### config.mk
export PLATFORM = asap7
export DESIGN_NAME = voice_alloc
export DESIGN_NICKNAME = d
export VERILOG_FILES = /design/src/rtl/voice_alloc.sv
export SDC_FILE = /design/constraint.sdc
export NUM_CORES = 1
export LEC_CHECK = 0
export ABC_AREA = 1
export BUFFER_PORTS_ARGS = -buffer_cell BUFx2_ASAP7_75t_R
export CORE_MARGIN = 0.5
export CORE_UTILIZATION = 25
export CORNER = WC
export DETAILED_ROUTE_END_ITERATION = 7
export PLACE_DENSITY = 0.5
export SLEW_MARGIN = 40
export SYNTH_ARGS = -nofsm -noshare
export SYNTH_HDL_FRONTEND = slang
export SYNTH_SLANG_ARGS = --single-unit
export TNS_END_PERCENT = 1
### constraint.sdc
# times in ps, capacitances in fF
create_clock -name clk -period 770 [get_ports clk]
set_input_delay 77 -clock clk [delete_from_list [all_inputs] [get_ports clk]]
set_output_delay 77 -clock clk [all_outputs]
set_load 3 [all_outputs]
### src/rtl/voice_alloc.sv
`default_nettype none
// ============================================================================
//  Module   : voice_alloc
//  Purpose  : Polyphonic voice allocator between the MIDI event decoder and a
//             bank of VOICES nco instances. Each accepted event is resolved by
//             a sequential scan of the voice table (one voice per cycle)
//             followed by a single commit cycle. When every voice is busy a
//             note-on steals the oldest active voice.
//  Ports    :
//    clk, rst_n        clock, asynchronous active-low reset
//    ev_valid/ev_ready event handshake (transfer on valid && ready)
//    ev_type           00 note-off, 01 note-on, 10 program change,
//                      11 all-notes-off
//    ev_note, ev_vel   note number (program number for type 10), velocity
//    voice_note        per-voice note number, voice i at [7i+6:7i]
//    voice_vel         per-voice velocity, same packing
//    voice_ce          per-voice nco clock enable (voice active bit)
//    program_num       shared program for all nco instances
//    steal             one-cycle pulse after a note-on stole an active voice
//  Revision : 1.0  initial release
// ============================================================================
module voice_alloc #(
   parameter int VOICES = 4,
   parameter int AGE_W  = 8
) (
   input  logic                  clk,
   input  logic                  rst_n,
   input  logic                  ev_valid,
   output logic                  ev_ready,
   input  logic [1:0]            ev_type,
   input  logic [6:0]            ev_note,
   input  logic [6:0]            ev_vel,
   output logic [7*VOICES-1:0]   voice_note,
   output logic [7*VOICES-1:0]   voice_vel,
   output logic [VOICES-1:0]     voice_ce,
   output logic [6:0]            program_num,
   output logic                  steal
);

   localparam int               IDX_W    = (VOICES > 1) ? $clog2(VOICES) : 1;
   localparam logic [IDX_W-1:0] LAST_IDX = IDX_W'(VOICES - 1);
   localparam logic [AGE_W-1:0] AGE_MAX  = '1;

   localparam logic [1:0] EV_OFF  = 2'b00;
   localparam logic [1:0] EV_ON   = 2'b01;
   localparam logic [1:0] EV_PROG = 2'b10;
   localparam logic [1:0] EV_ANO  = 2'b11;

   typedef enum logic [1:0] {
      IDLE   = 2'd0,
      SCAN   = 2'd1,
      COMMIT = 2'd2
   } state_t;

   state_t                       state_q, state_d;
   logic [IDX_W-1:0]             idx_q, idx_d;
   logic [1:0]                   type_q, type_d;
   logic [6:0]                   enote_q, enote_d;
   logic [6:0]                   evel_q, evel_d;

   // scan candidates
   logic                         match_found_q, match_found_d;
   logic [IDX_W-1:0]             match_idx_q, match_idx_d;
   logic                         free_found_q, free_found_d;
   logic [IDX_W-1:0]             free_idx_q, free_idx_d;
   logic                         old_found_q, old_found_d;
   logic [IDX_W-1:0]             old_idx_q, old_idx_d;
   logic [AGE_W-1:0]             old_age_q, old_age_d;

   // voice table
   logic [VOICES-1:0][6:0]       note_q, note_d;
   logic [VOICES-1:0][6:0]       vel_q, vel_d;
   logic [VOICES-1:0]            active_q, active_d;
   logic [VOICES-1:0][AGE_W-1:0] age_q, age_d;
   logic [6:0]                   program_q, program_d;
   logic                         steal_q, steal_d;

   logic [IDX_W-1:0]             target;
   logic                         is_note_on;
   logic                         is_note_off;

   always_comb begin
      state_d       = state_q;
      idx_d         = idx_q;
      type_d        = type_q;
      enote_d       = enote_q;
      evel_d        = evel_q;
      match_found_d = match_found_q;
      match_idx_d   = match_idx_q;
      free_found_d  = free_found_q;
      free_idx_d    = free_idx_q;
      old_found_d   = old_found_q;
      old_idx_d     = old_idx_q;
      old_age_d     = old_age_q;
      note_d        = note_q;
      vel_d         = vel_q;
      active_d      = active_q;
      age_d         = age_q;
      program_d     = program_q;
      steal_d       = 1'b0;
      target        = '0;

      // A note-on with zero velocity is a note-off by MIDI convention.
      is_note_on  = (type_q == EV_ON) && (evel_q != 7'd0);
      is_note_off = (type_q == EV_OFF) || ((type_q == EV_ON) && (evel_q == 7'd0));

      case (state_q)
         IDLE: begin
            if (ev_valid) begin
               state_d       = SCAN;
               idx_d         = '0;
               type_d        = ev_type;
               enote_d       = ev_note;
               evel_d        = ev_vel;
               match_found_d = 1'b0;
               free_found_d  = 1'b0;
               old_found_d   = 1'b0;
               match_idx_d   = '0;
               free_idx_d    = '0;
               old_idx_d     = '0;
               old_age_d     = '0;
            end
         end

         SCAN: begin
            if (active_q[idx_q]) begin
               if (!match_found_q && (note_q[idx_q] == enote_q)) begin
                  match_found_d = 1'b1;
                  match_idx_d   = idx_q;
               end
               // Strict compare keeps the lowest index on equal ages.
               if (!old_found_q || (age_q[idx_q] > old_age_q)) begin
                  old_found_d = 1'b1;
                  old_idx_d   = idx_q;
                  old_age_d   = age_q[idx_q];
               end
            end else if (!free_found_q) begin
               free_found_d = 1'b1;
               free_idx_d   = idx_q;
            end

            if (idx_q == LAST_IDX) begin
               state_d = COMMIT;
            end else begin
               idx_d = idx_q + 1'b1;
            end
         end

         COMMIT: begin
            state_d = IDLE;
            if (is_note_on) begin
               if (match_found_q) begin
                  target = match_idx_q;
               end else if (free_found_q) begin
                  target = free_idx_q;
               end else begin
                  // No free voice implies all voices active, so oldest exists.
                  target  = old_idx_q;
                  steal_d = 1'b1;
               end
               for (int i = 0; i < VOICES; i++) begin
                  if (IDX_W'(i) == target) begin
                     note_d[i]   = enote_q;
                     vel_d[i]    = evel_q;
                     active_d[i] = 1'b1;
                     age_d[i]    = '0;
                  end else if (active_q[i] && (age_q[i] != AGE_MAX)) begin
                     age_d[i] = age_q[i] + 1'b1;
                  end
               end
            end else if (is_note_off) begin
               for (int i = 0; i < VOICES; i++) begin
                  if (active_q[i] && (note_q[i] == enote_q)) begin
                     active_d[i] = 1'b0;
                     vel_d[i]    = 7'd0;
                  end
               end
            end else if (type_q == EV_PROG) begin
               program_d = enote_q;
            end else if (type_q == EV_ANO) begin
               active_d = '0;
               vel_d    = '0;
               age_d    = '0;
            end
         end

         default: state_d = IDLE;
      endcase
   end

   always_ff @(posedge clk or negedge rst_n) begin
      if (!rst_n) begin
         state_q       <= IDLE;
         idx_q         <= '0;
         type_q        <= 2'b00;
         enote_q       <= 7'd0;
         evel_q        <= 7'd0;
         match_found_q <= 1'b0;
         match_idx_q   <= '0;
         free_found_q  <= 1'b0;
         free_idx_q    <= '0;
         old_found_q   <= 1'b0;
         old_idx_q     <= '0;
         old_age_q     <= '0;
         note_q        <= '0;
         vel_q         <= '0;
         active_q      <= '0;
         age_q         <= '0;
         program_q     <= 7'd0;
         steal_q       <= 1'b0;
      end else begin
         state_q       <= state_d;
         idx_q         <= idx_d;
         type_q        <= type_d;
         enote_q       <= enote_d;
         evel_q        <= evel_d;
         match_found_q <= match_found_d;
         match_idx_q   <= match_idx_d;
         free_found_q  <= free_found_d;
         free_idx_q    <= free_idx_d;
         old_found_q   <= old_found_d;
         old_idx_q     <= old_idx_d;
         old_age_q     <= old_age_d;
         note_q        <= note_d;
         vel_q         <= vel_d;
         active_q      <= active_d;
         age_q         <= age_d;
         program_q     <= program_d;
         steal_q       <= steal_d;
      end
   end

   assign ev_ready    = (state_q == IDLE);
   assign voice_note  = note_q;
   assign voice_vel   = vel_q;
   assign voice_ce    = active_q;
   assign program_num = program_q;
   assign steal       = steal_q;

endmodule
`default_nettype wire

==> results of run 1 <==
==> metrics by stage <==
| stage | instances | hold slack [ps] | area, µm² | setup WS (ps) |
|---|---|---|---|---|
| finish | 1396 | 16.20 | 153.0 | 93.58 |
| CTS | 1388 | 10.83 | 151.9 | 95.64 |
| floorplan | 1088 | 48.75 | 131.9 | 219.2 |
| global placement | 1304 | 91.36 | 139.6 | 96.57 |
| detailed placement | 1337 | 74.40 | 143.1 | 101.6 |
| global route | 1396 | 10.37 | 153.0 | 64.97 |
==> final cells by class <==
cell class / count / area (µm²) / area share
Sequential cell: 137 / 51.93 / 0.3393
Timing Repair Buffer: 158 / 13.34 / 0.08717
Tie cell: 137 / 5.992 / 0.03915
Tap cell: 164 / 4.782 / 0.03125
Inverter: 164 / 7.348 / 0.04801
Clock inverter: 10 / 1.458 / 0.009527
Multi-Input combinational cell: 604 / 62.21 / 0.4065
Clock buffer: 22 / 5.978 / 0.03906
==> repair_timing <==
| item | 4_1_cts | 5_1_grt |
|---|---|---|
| setup buffers | 0 | 0 |
| hold buffers | 19 | 0 |
| hold endpoints to repair | 42 | 0 |
| gates resized for setup | 0 | 0 |
==> worst min path at each step <==
stage	from	end	slack, ps	depth (start not counted)
final	ev_note[4]	enote_q[4]$_DFFE_PN0P_	16	3
after detailed placement	rst_n	evel_q[5]$_DFFE_PN0P_	74	1
after floorplan	rst_n	age_q[0]$_DFFE_PN0P_	49	0
after global routing	ev_note[4]	enote_q[4]$_DFFE_PN0P_	10	3
after global placement	age_q[25]$_DFFE_PN0P_	age_q[25]$_DFFE_PN0P_	91	1
after CTS	ev_note[4]	enote_q[4]$_DFFE_PN0P_	11	3
==> power by group through the flow <==
stage	combinational [mW]	sequential, mW	clock (mW)
after detailed placement	0.533	0.269	0
after floorplan	0.461	0.252	0
final	0.540	0.262	0.217
after global routing	0.569	0.267	0.227
after global placement	0.518	0.273	0
after CTS	0.536	0.267	0.221
==> registers in the layout, indices dropped and copies added (netlist names), 4 cells and up <==
name,cells
program_num,7
age_q,32
voice_ce,4
old_age_q,8
enote_q,7
evel_q,7
voice_note,28
voice_vel,28
==> layer usage <==
metal,up-vias,part of all wire,track usage
M5,2,0.015,0.01264
M7,-,0,0
M4,51,0.061,0.01978
M1,3387,-,-
M3,330,0.49,0.1215
M6,0,0,0
M2,4991,0.43,0.1445
==> critical path, stage by stage, from the launching register on <==
cell	delay, ps
DFFASRHQNx1	141
BUFx3	93
NOR2x1	48
OAI21x1	47
NAND2x1	27
AND2x2	37
AOI21x1	24
OAI21x1	29
INVx2	17
OAI21x1	17
AOI21x1	83
OAI21x1	43
NAND2x2	25
==> kinds of logic (layout without fill, tap and decap cells) <==
logic type | after synthesis | count (layout) | share of synthesized area
and+or+nand+nor | 346 | 346 | 0.2659
xor gates and xnor gates | 28 | 28 | 0.03576
other | 1 | 137 | 0.0003472
DFF | 137 | 137 | 0.4123
buffers and inverters | 210 | 354 | 0.09352
AOI/OAI and AO/OA | 230 | 230 | 0.1922
==> cell usage in the layout, fill, tap and decap left out, drive strengths merged <==
cell / instances
XNOR2: 15
NAND3: 24
OA22: 1
NOR2: 110
OA21: 51
AO21: 77
AND2: 28
AOI211: 1
XOR2: 13
BUF: 180
AND4: 2
AOI221: 1
AO32: 1
INV: 172
AOI21: 35
CKINVDC: 2
AO22: 4
OR3: 20
OR4: 11
TIEHI: 137
AOI22: 3
AND3: 20
OAI22: 2
OR2: 2
DFFASRHQN: 137
NAND2: 129
OAI21: 54
==> summary.md, run 1 <==
| Metric | Value |
|---|---|
| Routed M4 length | 166 µm |
| Gate power share | 0.530 |
| Hpwl dp | roughly 2100 µm |
| M3 wire len | 1344 µm |
| Peak supply drop | approximately 2400 µV |
| Post-synth top area share | 0.4123 |
| Wire per inst | around 2.0 µm |
| Count leader, synth | INVx1 |
| Critical Path Fanout Max | 19 |
| Ratio of cells with drive above 1 in the final layout | 0.2654 |
| Vias | slightly below 9000 |
| Clk root buf | BUFx8 |
| Post-Syn Instances | between 900 and 1000 |
| Die Height | around 23 µm |
| DRC | 0 |
| Clock power share | 0.213 |
| Worst-path clk slew | 21 ps |
| Synth area leader | DFFASRHQNx1 |
| Die width | 23.45 µm |
| Clk buf depth | 2 |
| Area Overhead vs Synth | 21.49% |
| CP endpoint kind | register |
| Most used DFF post-synth | DFFASRHQNx1 |
| Final-stage net count | 1238 |
| Max Freq | between 1000 and 1500 MHz |
| FF-to-FF setup slack | between 90 and 100 ps |
| Clock skew | 11.65 ps |
| # setup viols final | 0 |
| Slew Limit Headroom | 0.4479 |
| Fin crit period | 676.4 ps |
| Wl on M2 | about 1200 µm |
| Vias/cell | 6.276 |
| RePlAce Congestion | roughly 0.55 |
| Vias in the first global route | around 8000 |
| Num CTS Buffers | 17 |
| H-tree lvl count | 4 |
| Worst Setup EP | old_idx_q[1]$_DFFE_PN0P_ |
| Worst min path class | input pin to register |
| FP Rows | 82 |
| Total congestion overflow | 0 |
| Clock latency on the worst-skew pair | ~120 ps |
| Pin count of the biggest net entering global routing | 65 |
| Status | completed |
| All-Layer GR Usage | 0.06116 |
| Int Pwr | about 580 µW |
| CTS tree | built |
| Mapped cell area | 126.0 µm² |
| Yosys warns | 1 |
| Fin util | 0.3092 |
| Routed Antenna Nets | 0 |
| DRT Pass-1 Iters | 4 |
| Seq pwr share | 0.257 |
| Switching Share | 0.4340 |
| Final hold vios | 0 |
| Global-route wire length before repair | ~4300 µm |
| 1st-iter DRT viols | between 100 and 150 |
| IO Pins | 88 |
| Setup CP Type | register to register |
| Top post-synthesis cells by count | INVx1 (156), DFFASRHQNx1 (137), NAND2x1 (113), NOR2x1 (106), AO21x1 (77) |
| Routed wire length | ~2700 µm |
| Async set-reset flop share out of synthesis | 1.000 |
| Pleak | about 1600 nW |
| Worst r2r dst | old_idx_q[1]$_DFFE_PN0P_ |
| Fillcell total | between 2000 and 2500 |
| Diodes inserted | 0 |
| Area contributors post-synth | DFFASRHQNx1 (41%), NAND2x1 (7.8%), NOR2x1 (7.4%) |
| Initial Util | 0.2545 |
| Avg Cell Area, Syn | approximately 0.13 µm² |
| R2r worst-path depth | 12 |
| Slew @ Worst Pin | approximately 180 ps |
| Crit path launch type | register |
| Final Max Tran Viols | 0 |
| Clock Sink Count | 137 |
| RSZ-0062 raised after global routing | false |
| Synth unique cells | 36 |
| Register bit total from synthesis | around 140 |
| CP startpoint | idx_q[0]$_DFFE_PN0P_ |
| Die area | 549.8 µm² |
| # port buffers | between 80 and 90 |
| Register area share after synthesis | 0.4123 |
| Core ar. | roughly 500 µm² |
| Critical Path AT | around 750 ps |
| WP data required | ~850 ps |
| Crit share post-route | 0.8785 |
| Crit Reg-Reg Startpoint | idx_q[0]$_DFFE_PN0P_ |
| Pwr dens | approximately 6700 nW/µm² |
| Final Total Pwr | roughly 1.0 mW |
| Setup_tns | 0 ps |
| Max Cap Viol | 0 |
| Sw Pwr | approximately 440 µW |
No activity file was read; power rests on OpenSTA's default activity.
==> run 2, diff against run 1 <==
- clock period: 770 -> 860 ps (I/O delays scaled with it)
==> run 2 against run 1 <==
  * Non-clock buffer count increased by 1
  * Count of clock-buffer cells in the layout fell by 2
  * Clock skew up 6.4 ps
  * Critical endpoint is now old_age_q[2]$_DFFE_PN0P_
  * Largest power group unchanged
==> summary.md, run 2 (synthesis results as in run 1) <==
| Metric | Value |
|---|---|
| Hold wc startpoint | ev_vel[5] |
| Fin crit period | 686.4 ps |
| Hold EP | evel_q[5]$_DFFE_PN0P_ |
| 1st-iter DRT viols | around 180 |
| All-Layer GR Usage | 0.06073 |
| Slew @ Worst Pin | about 180 ps |
| M3 wire len | roughly 1300 µm |
| Clock skew | 18.08 ps |
| WP data required | just over 900 ps |
| Crit path launch type | register |
| Worst-path clk slew | between 15 and 20 ps |
| Hold path depth | 3 |
| H-tree lvl count | 4 |
| Wl on M2 | roughly 1200 µm |
| Vias in the first global route | roughly 7800 |
| R2r worst-path depth | 13 |
| Max reg flops | 32 |
| Clk buf depth | 2 |
| Vias | between 8000 and 9000 |
| Fin util | 0.3085 |
| Pwr dens | 5927 nW/µm² |
| Critical Path AT | about 760 ps |
| Setup WS post-layout | around 170 ps |
| Worst path slowest cell | DFFASRHQNx1 |
| Pleak | roughly 1600 nW |
| Routed Antenna Nets | 0 |
| Most frequent cells in the layout | INVx1 (155), DFFASRHQNx1 (137), TIEHIx1 (137) |
| Register bank with the most flops | age_q |
| Hold_buf cts | 17 |
| Routed M4 length | approximately 150 µm |
| Slew Limit Headroom | 0.4484 |
| CTS tree | built |
| IO Pins | 88 |
| Setup slack at placement | between 150 and 200 ps |
| Total congestion overflow | 0 |
| Area Overhead vs Synth | 21.23% |
| Worst min path class | input pin to register |
| Final-stage net count | roughly 1200 |
| Ratio of cells with drive above 1 in the final layout | 0.2656 |
| Clk root buf | BUFx8 |
| DRT Pass-1 Iters | 3 |
| FP Rows | around 80 |
| Hpwl dp | around 2100 µm |
| Diodes inserted | 0 |
| Worst r2r dst | old_age_q[2]$_DFFE_PN0P_ |
| Pin count of the biggest net entering global routing | 71 |
| RePlAce Congestion | approximately 0.54 |
| Final Max Tran Viols | 0 |
| Postcts setup bufs | 0 |
| Crit Reg-Reg Startpoint | idx_q[0]$_DFFE_PN0P_ |
| Wire per inst | approximately 1.9 µm |
| RSZ-0062 raised after global routing | false |
| Core ar. | about 500 µm² |
| Routed wire length | ~2700 µm |
| Initial Util | 0.2545 |
| # port buffers | 87 |
| Crit share post-route | 0.7981 |
| Die width | 23.45 µm |
| Max Freq | between 1000 and 1500 MHz |
| CP peak stage delay | 137 ps |
| Final hold vios | 0 |
| Vias/cell | 6.168 |
| # setup viols final | 0 |
| Highest metal layer with signal wires | M5 |
| Max Cap Viol | 0 |
| Die Height | 23.45 µm |
| Commonest non-fill, non-tap cell in the layout | INVx1 |
| Die area | 549.8 µm² |
| Final Total Pwr | 905.0 µW |
| Setup CP Type | register to register |
| Setup_tns | 0 ps |
| Status | completed |
| Num CTS Buffers | 17 |
| FF-to-FF setup slack | 174 ps |
| Peak supply drop | 1936 µV |
| Clock Sink Count | 137 |
| Critical Path Fanout Max | 24 |
| Crit path top cell by count | AOI21x1 |
| DRC | 0 |
| Clock latency on the worst-skew pair | ~120 ps |
| Global-route wire length before repair | between 4000 and 5000 µm |
| Worst-path cell chain | BUFx3 > NOR2x1 > INVx1 > AOI21x1 > OAI21x1 > INVx1 > AOI21x1 > INVx1 > AOI21x1 > OAI21x1 > AOI21x1 > OAI21x1 > NAND2x2 |
| CTS resizes | 0 |
| CP endpoint kind | register |
-- run 2: cell count changes in the layout (fill, tap and decap cells not counted), moves of 2 or more --
cell    previous run  this run
INVx6              2         0
INVx3              2         5
BUFx2            113       107
BUFx3             37        43
INVx4              2         4
BUFx12             0         2
-- run 2: cell type report --
type                       count  area (µm²)
sequential                   137       51.93
timing repair buffer         159       13.72
tap                          164       4.782
tie                          137       5.992
clock buffer                  20       5.861
clock inverter                10      0.8456
fill                        2321       342.3
multi-input combinational    604       62.21
inverter                     164       7.363
-- run 2: power breakdown --
part	total (mW)	switching, mW	leakage (nW)	internal (mW)
Combinational	0.481	0.279	1200	0.200
Sequential	0.236	0.0405	282	0.195
Clock	0.189	0.0698	141	0.119
-- run 2: stage by stage --
step	hold slack, ps	cell area, µm²	std cells
after CTS	10.89	150.3	1381
after global placement	91.40	139.1	1298
final	22.88	152.7	1395
after global routing	18.23	152.7	1395
after detailed placement	90.01	142.3	1334
after floorplan	57.75	131.9	1088
-- run 2: how the worst max path moves through the flow --
stage                              start                       end  slack [ps]  cells after the start
global route        idx_q[0]$_DFFE_PN0P_  old_age_q[4]$_DFFE_PN0P_         142                     13
detailed placement  idx_q[0]$_DFFE_PN0P_  old_age_q[4]$_DFFE_PN0P_         184                     13
global placement    idx_q[0]$_DFFE_PN0P_  old_idx_q[1]$_DFFE_PN0P_         185                     11
finish              idx_q[0]$_DFFE_PN0P_  old_age_q[2]$_DFFE_PN0P_         174                     13
CTS                 idx_q[0]$_DFFE_PN0P_  old_age_q[4]$_DFFE_PN0P_         177                     13
floorplan           idx_q[0]$_DFFE_PN0P_  old_age_q[0]$_DFFE_PN0P_         309                     14
-- run 2: critical path, delay by kind of cell (launching register included) --
family          cells  cell delay (ps)
buf+inv             4              172
simple gates        2               80
flops               1              137
compound gates      7              249
-- run 2: metal layers --
| layer | track usage | up-vias |
|---|---|---|
| M7 | 0 | - |
| M6 | 0 | 0 |
| M5 | 0.01352 | 0 |
| M4 | 0.01880 | 55 |
| M3 | 0.1153 | 294 |
| M2 | 0.1498 | 4869 |
| M1 | - | 3387 |
==> run 3, diff against run 2 <==
- ABC_AREA: 1 -> 0
- PLACE_DENSITY: 0.5 -> 0.52
- clock period: 860 -> 590 ps (I/O delays scaled with it)
==> run 3 against run 2 <==
  * Sequential power rose by 51%
  * Clock skew fell by 8.8 ps
  * Count of clock-buffer cells in the layout rose by 3
  * Via count fell by 4.5%
  * Highest routed layer unchanged
  * Register-to-register slack got worse by 160 ps
  * Core utilization rose by 0.25 points
  * Critical path type unchanged
  * Design area fell by 6.9%
  * Worst setup slack got worse by 160 ps
==> summary.md, run 3 <==
| Metric | Value |
|---|---|
| Status | completed |
| Clk buf depth | 2 |
| Count leader, synth | DFFASRHQNx1 |
| # port buffers | 87 |
| Yosys warns | 1 |
| RePlAce Congestion | between 0.5 and 0.6 |
| Mapped cell area | approximately 120 µm² |
| Most Crowded Layer GR | M2 |
| Most frequent cells in the layout | BUFx2 (154), DFFASRHQNx1 (137), TIEHIx1 (137) |
| Core ar. | roughly 460 µm² |
| CP endpoint kind | register |
| Routed M4 length | about 160 µm |
| FF-to-FF setup slack | about 14 ps |
| Register bit total from synthesis | roughly 140 |
| Vias | 8220 |
| Final Total Pwr | 1.309 mW |
| Max Freq | between 1500 and 2000 MHz |
| Setup CP Type | register to register |
| Area of the multi-input gates | 53.71 µm² |
| Synth unique cells | between 40 and 50 |
| Initial Util | 0.2522 |
| Peak supply drop | around 2500 µV |
| Final-stage net count | approximately 1100 |
| M3 wire len | ~1300 µm |
| Synth area leader | DFFASRHQNx1 |
| Post-Syn Instances | 824 |
| Routed Antenna Nets | 0 |
| GRT M2 Usage | 0.1492 |
| Crit path launch type | register |
| Die area | between 500 and 600 µm² |
| DRT Pass-1 Iters | 4 |
| Critical Path Fanout Max | 10 |
| Async set-reset flop share out of synthesis | 1.000 |
| FP Rows | a little under 80 |
| Final Max Tran Viols | 0 |
| Pleak | approximately 1400 nW |
| Num CTS Buffers | 17 |
| GRT M4 Usage | 0.01882 |
| Pwr dens | 9202 nW/µm² |
| Fin util | 0.3111 |
| Diodes inserted | 0 |
| # setup viols final | 0 |
| Setup_tns | 0 ps |
| Placed cells | 1207 |
| M3 usage | 0.1255 |
| Die Height | between 20 and 25 µm |
| Avg Cell Area, Syn | between 0.1 and 0.15 µm² |
| H-tree lvl count | 4 |
| CTS tree | built |
| Die width | about 22 µm |
| Fillcell total | approximately 2200 |
| Post-synth top area share | 0.4503 |
| Setup slack at placement | about 0.072 ps |
| IO Pins | a little under 90 |
| Slew Limit Headroom | 0.4479 |
| Clk root buf | BUFx8 |
| Commonest non-fill, non-tap cell in the layout | BUFx2 |
| Vias in the first global route | around 7600 |
| Total congestion overflow | 0 |
| Worst-path clk slew | ~18 ps |
| Global-route wire length before repair | between 4000 and 5000 µm |
| Critical Path AT | between 600 and 700 ps |
| WP data required | 665 ps |
| Clock Sink Count | around 140 |
| Area contributors post-synth | DFFASRHQNx1 (45%), OA21x2 (8.8%), NAND2x1 (7.4%) |
| Clock skew | a little over 9 ps |
| Wl on M2 | 1091 µm |
| Final non-filler cell total | roughly 1300 |
| Wire per inst | 2.024 µm |
| Final hold vios | 0 |
| Register area share after synthesis | 0.4503 |
| Routed wire length | 2576 µm |
| Placed Area | roughly 130 µm² |
| Hold slack | 5.350 ps |
| Ratio of cells with drive above 1 in the final layout | 0.3605 |
| DRC | 0 |
| Max reg flops | 32 |
| Seq. cell area | ~52 µm² |
| Clock latency on the worst-skew pair | roughly 110 ps |
| Area Overhead vs Synth | 23.34% |
| Worst min path class | input pin to register |
| Slew @ Worst Pin | about 180 ps |
| Top post-synthesis cells by count | DFFASRHQNx1 (137), INVx1 (114), OA21x2 (99), NAND2x1 (97), AO21x1 (65) |
| RSZ-0062 raised after global routing | true |
| Pin count of the biggest net entering global routing | 35 |
| Vias/cell | 6.457 |
| 1st-iter DRT viols | roughly 180 |
| All-Layer GR Usage | 0.06302 |
| Crit share post-route | 0.9767 |
| Max Cap Viol | 0 |
| Setup WS post-layout | 13.73 ps |
| Most used DFF post-synth | DFFASRHQNx1 |
| Final instance area | around 140 µm² |
| Fin crit period | slightly below 600 ps |
| Register bank with the most flops | age_q |
| Hpwl dp | around 1900 µm |
## run 3: timing repair
action / in CTS / in global routing
setup endpoints to repair: 8 / 9
gates cloned: 0 / 2
pin swaps: 1 / 2
resized for setup: 2 / 2
hold buffers: 25 / 3
hold endpoints to repair: 47 / 3
setup buffers: 3 / 2
## run 3: metal layers
metal	share of wire	vias up
M1	-	3117
M2	0.42	4721
M3	0.49	320
M4	0.063	62
M5	0.020	0
M6	0	0
M7	0	-
## run 3: path summary, 6_finish.rpt
kind,end,depth (start not counted),from
setup reg to reg,old_idx_q[0]$_DFFE_PN0P_,11,idx_q[0]$_DFFE_PN0P_
max in group asynchronous,evel_q[2]$_DFFE_PN0P_,5,rst_n
hold / removal,evel_q[3]$_DFFE_PN0P_,3,ev_vel[3]
setup / recovery,old_idx_q[0]$_DFFE_PN0P_,11,idx_q[0]$_DFFE_PN0P_
hold reg to reg,old_age_q[0]$_DFFE_PN0P_,1,old_age_q[0]$_DFFE_PN0P_
min in group asynchronous,voice_ce[3]$_DFFE_PN0P_,4,rst_n
## run 3: report_power, final
| group | total [mW] | leakage (nW) | internal, mW | switching [mW] |
|---|---|---|---|---|
| logic | 0.671 | 1010 | 0.331 | 0.339 |
| registers | 0.357 | 288 | 0.292 | 0.0648 |
| clock network | 0.281 | 146 | 0.180 | 0.101 |
| total | 1.31 | 1450 | 0.803 | 0.505 |
## run 3: kinds of logic after synthesis
| logic type | synth area share |
|---|---|
| xor gates and xnor gates | 0.04766 |
| DFF | 0.4503 |
| adders and majority gates | 0.001138 |
| other | 0.0003793 |
| and+or+nand+nor | 0.1961 |
| buffers and inverters | 0.08483 |
| AOI/OAI and AO/OA | 0.2196 |
## run 3: critical path, cell delays in order (launching register included)
cell         delay (ps)
DFFASRHQNx1         106
BUFx6f               47
BUFx4f               38
NAND2x1              19
OA211x2              48
NOR2x1               24
XNOR2x2              52
AND4x1               50
AO221x2              62
NAND2x2              33
BUFx2                41
AOI21x1              16
## run 3: layout make-up
| cell class | instances | share of cell area |
|---|---|---|
| Sequential cell | 137 | 0.3651 |
| Timing Repair Buffer | 175 | 0.09820 |
| Multi-Input combinational cell | 520 | 0.3776 |
| Clock inverter | 8 | 0.005228 |
| Tie cell | 137 | 0.04213 |
| Inverter | 115 | 0.03567 |
| Tap cell | 158 | 0.03239 |
| Clock buffer | 23 | 0.04367 |
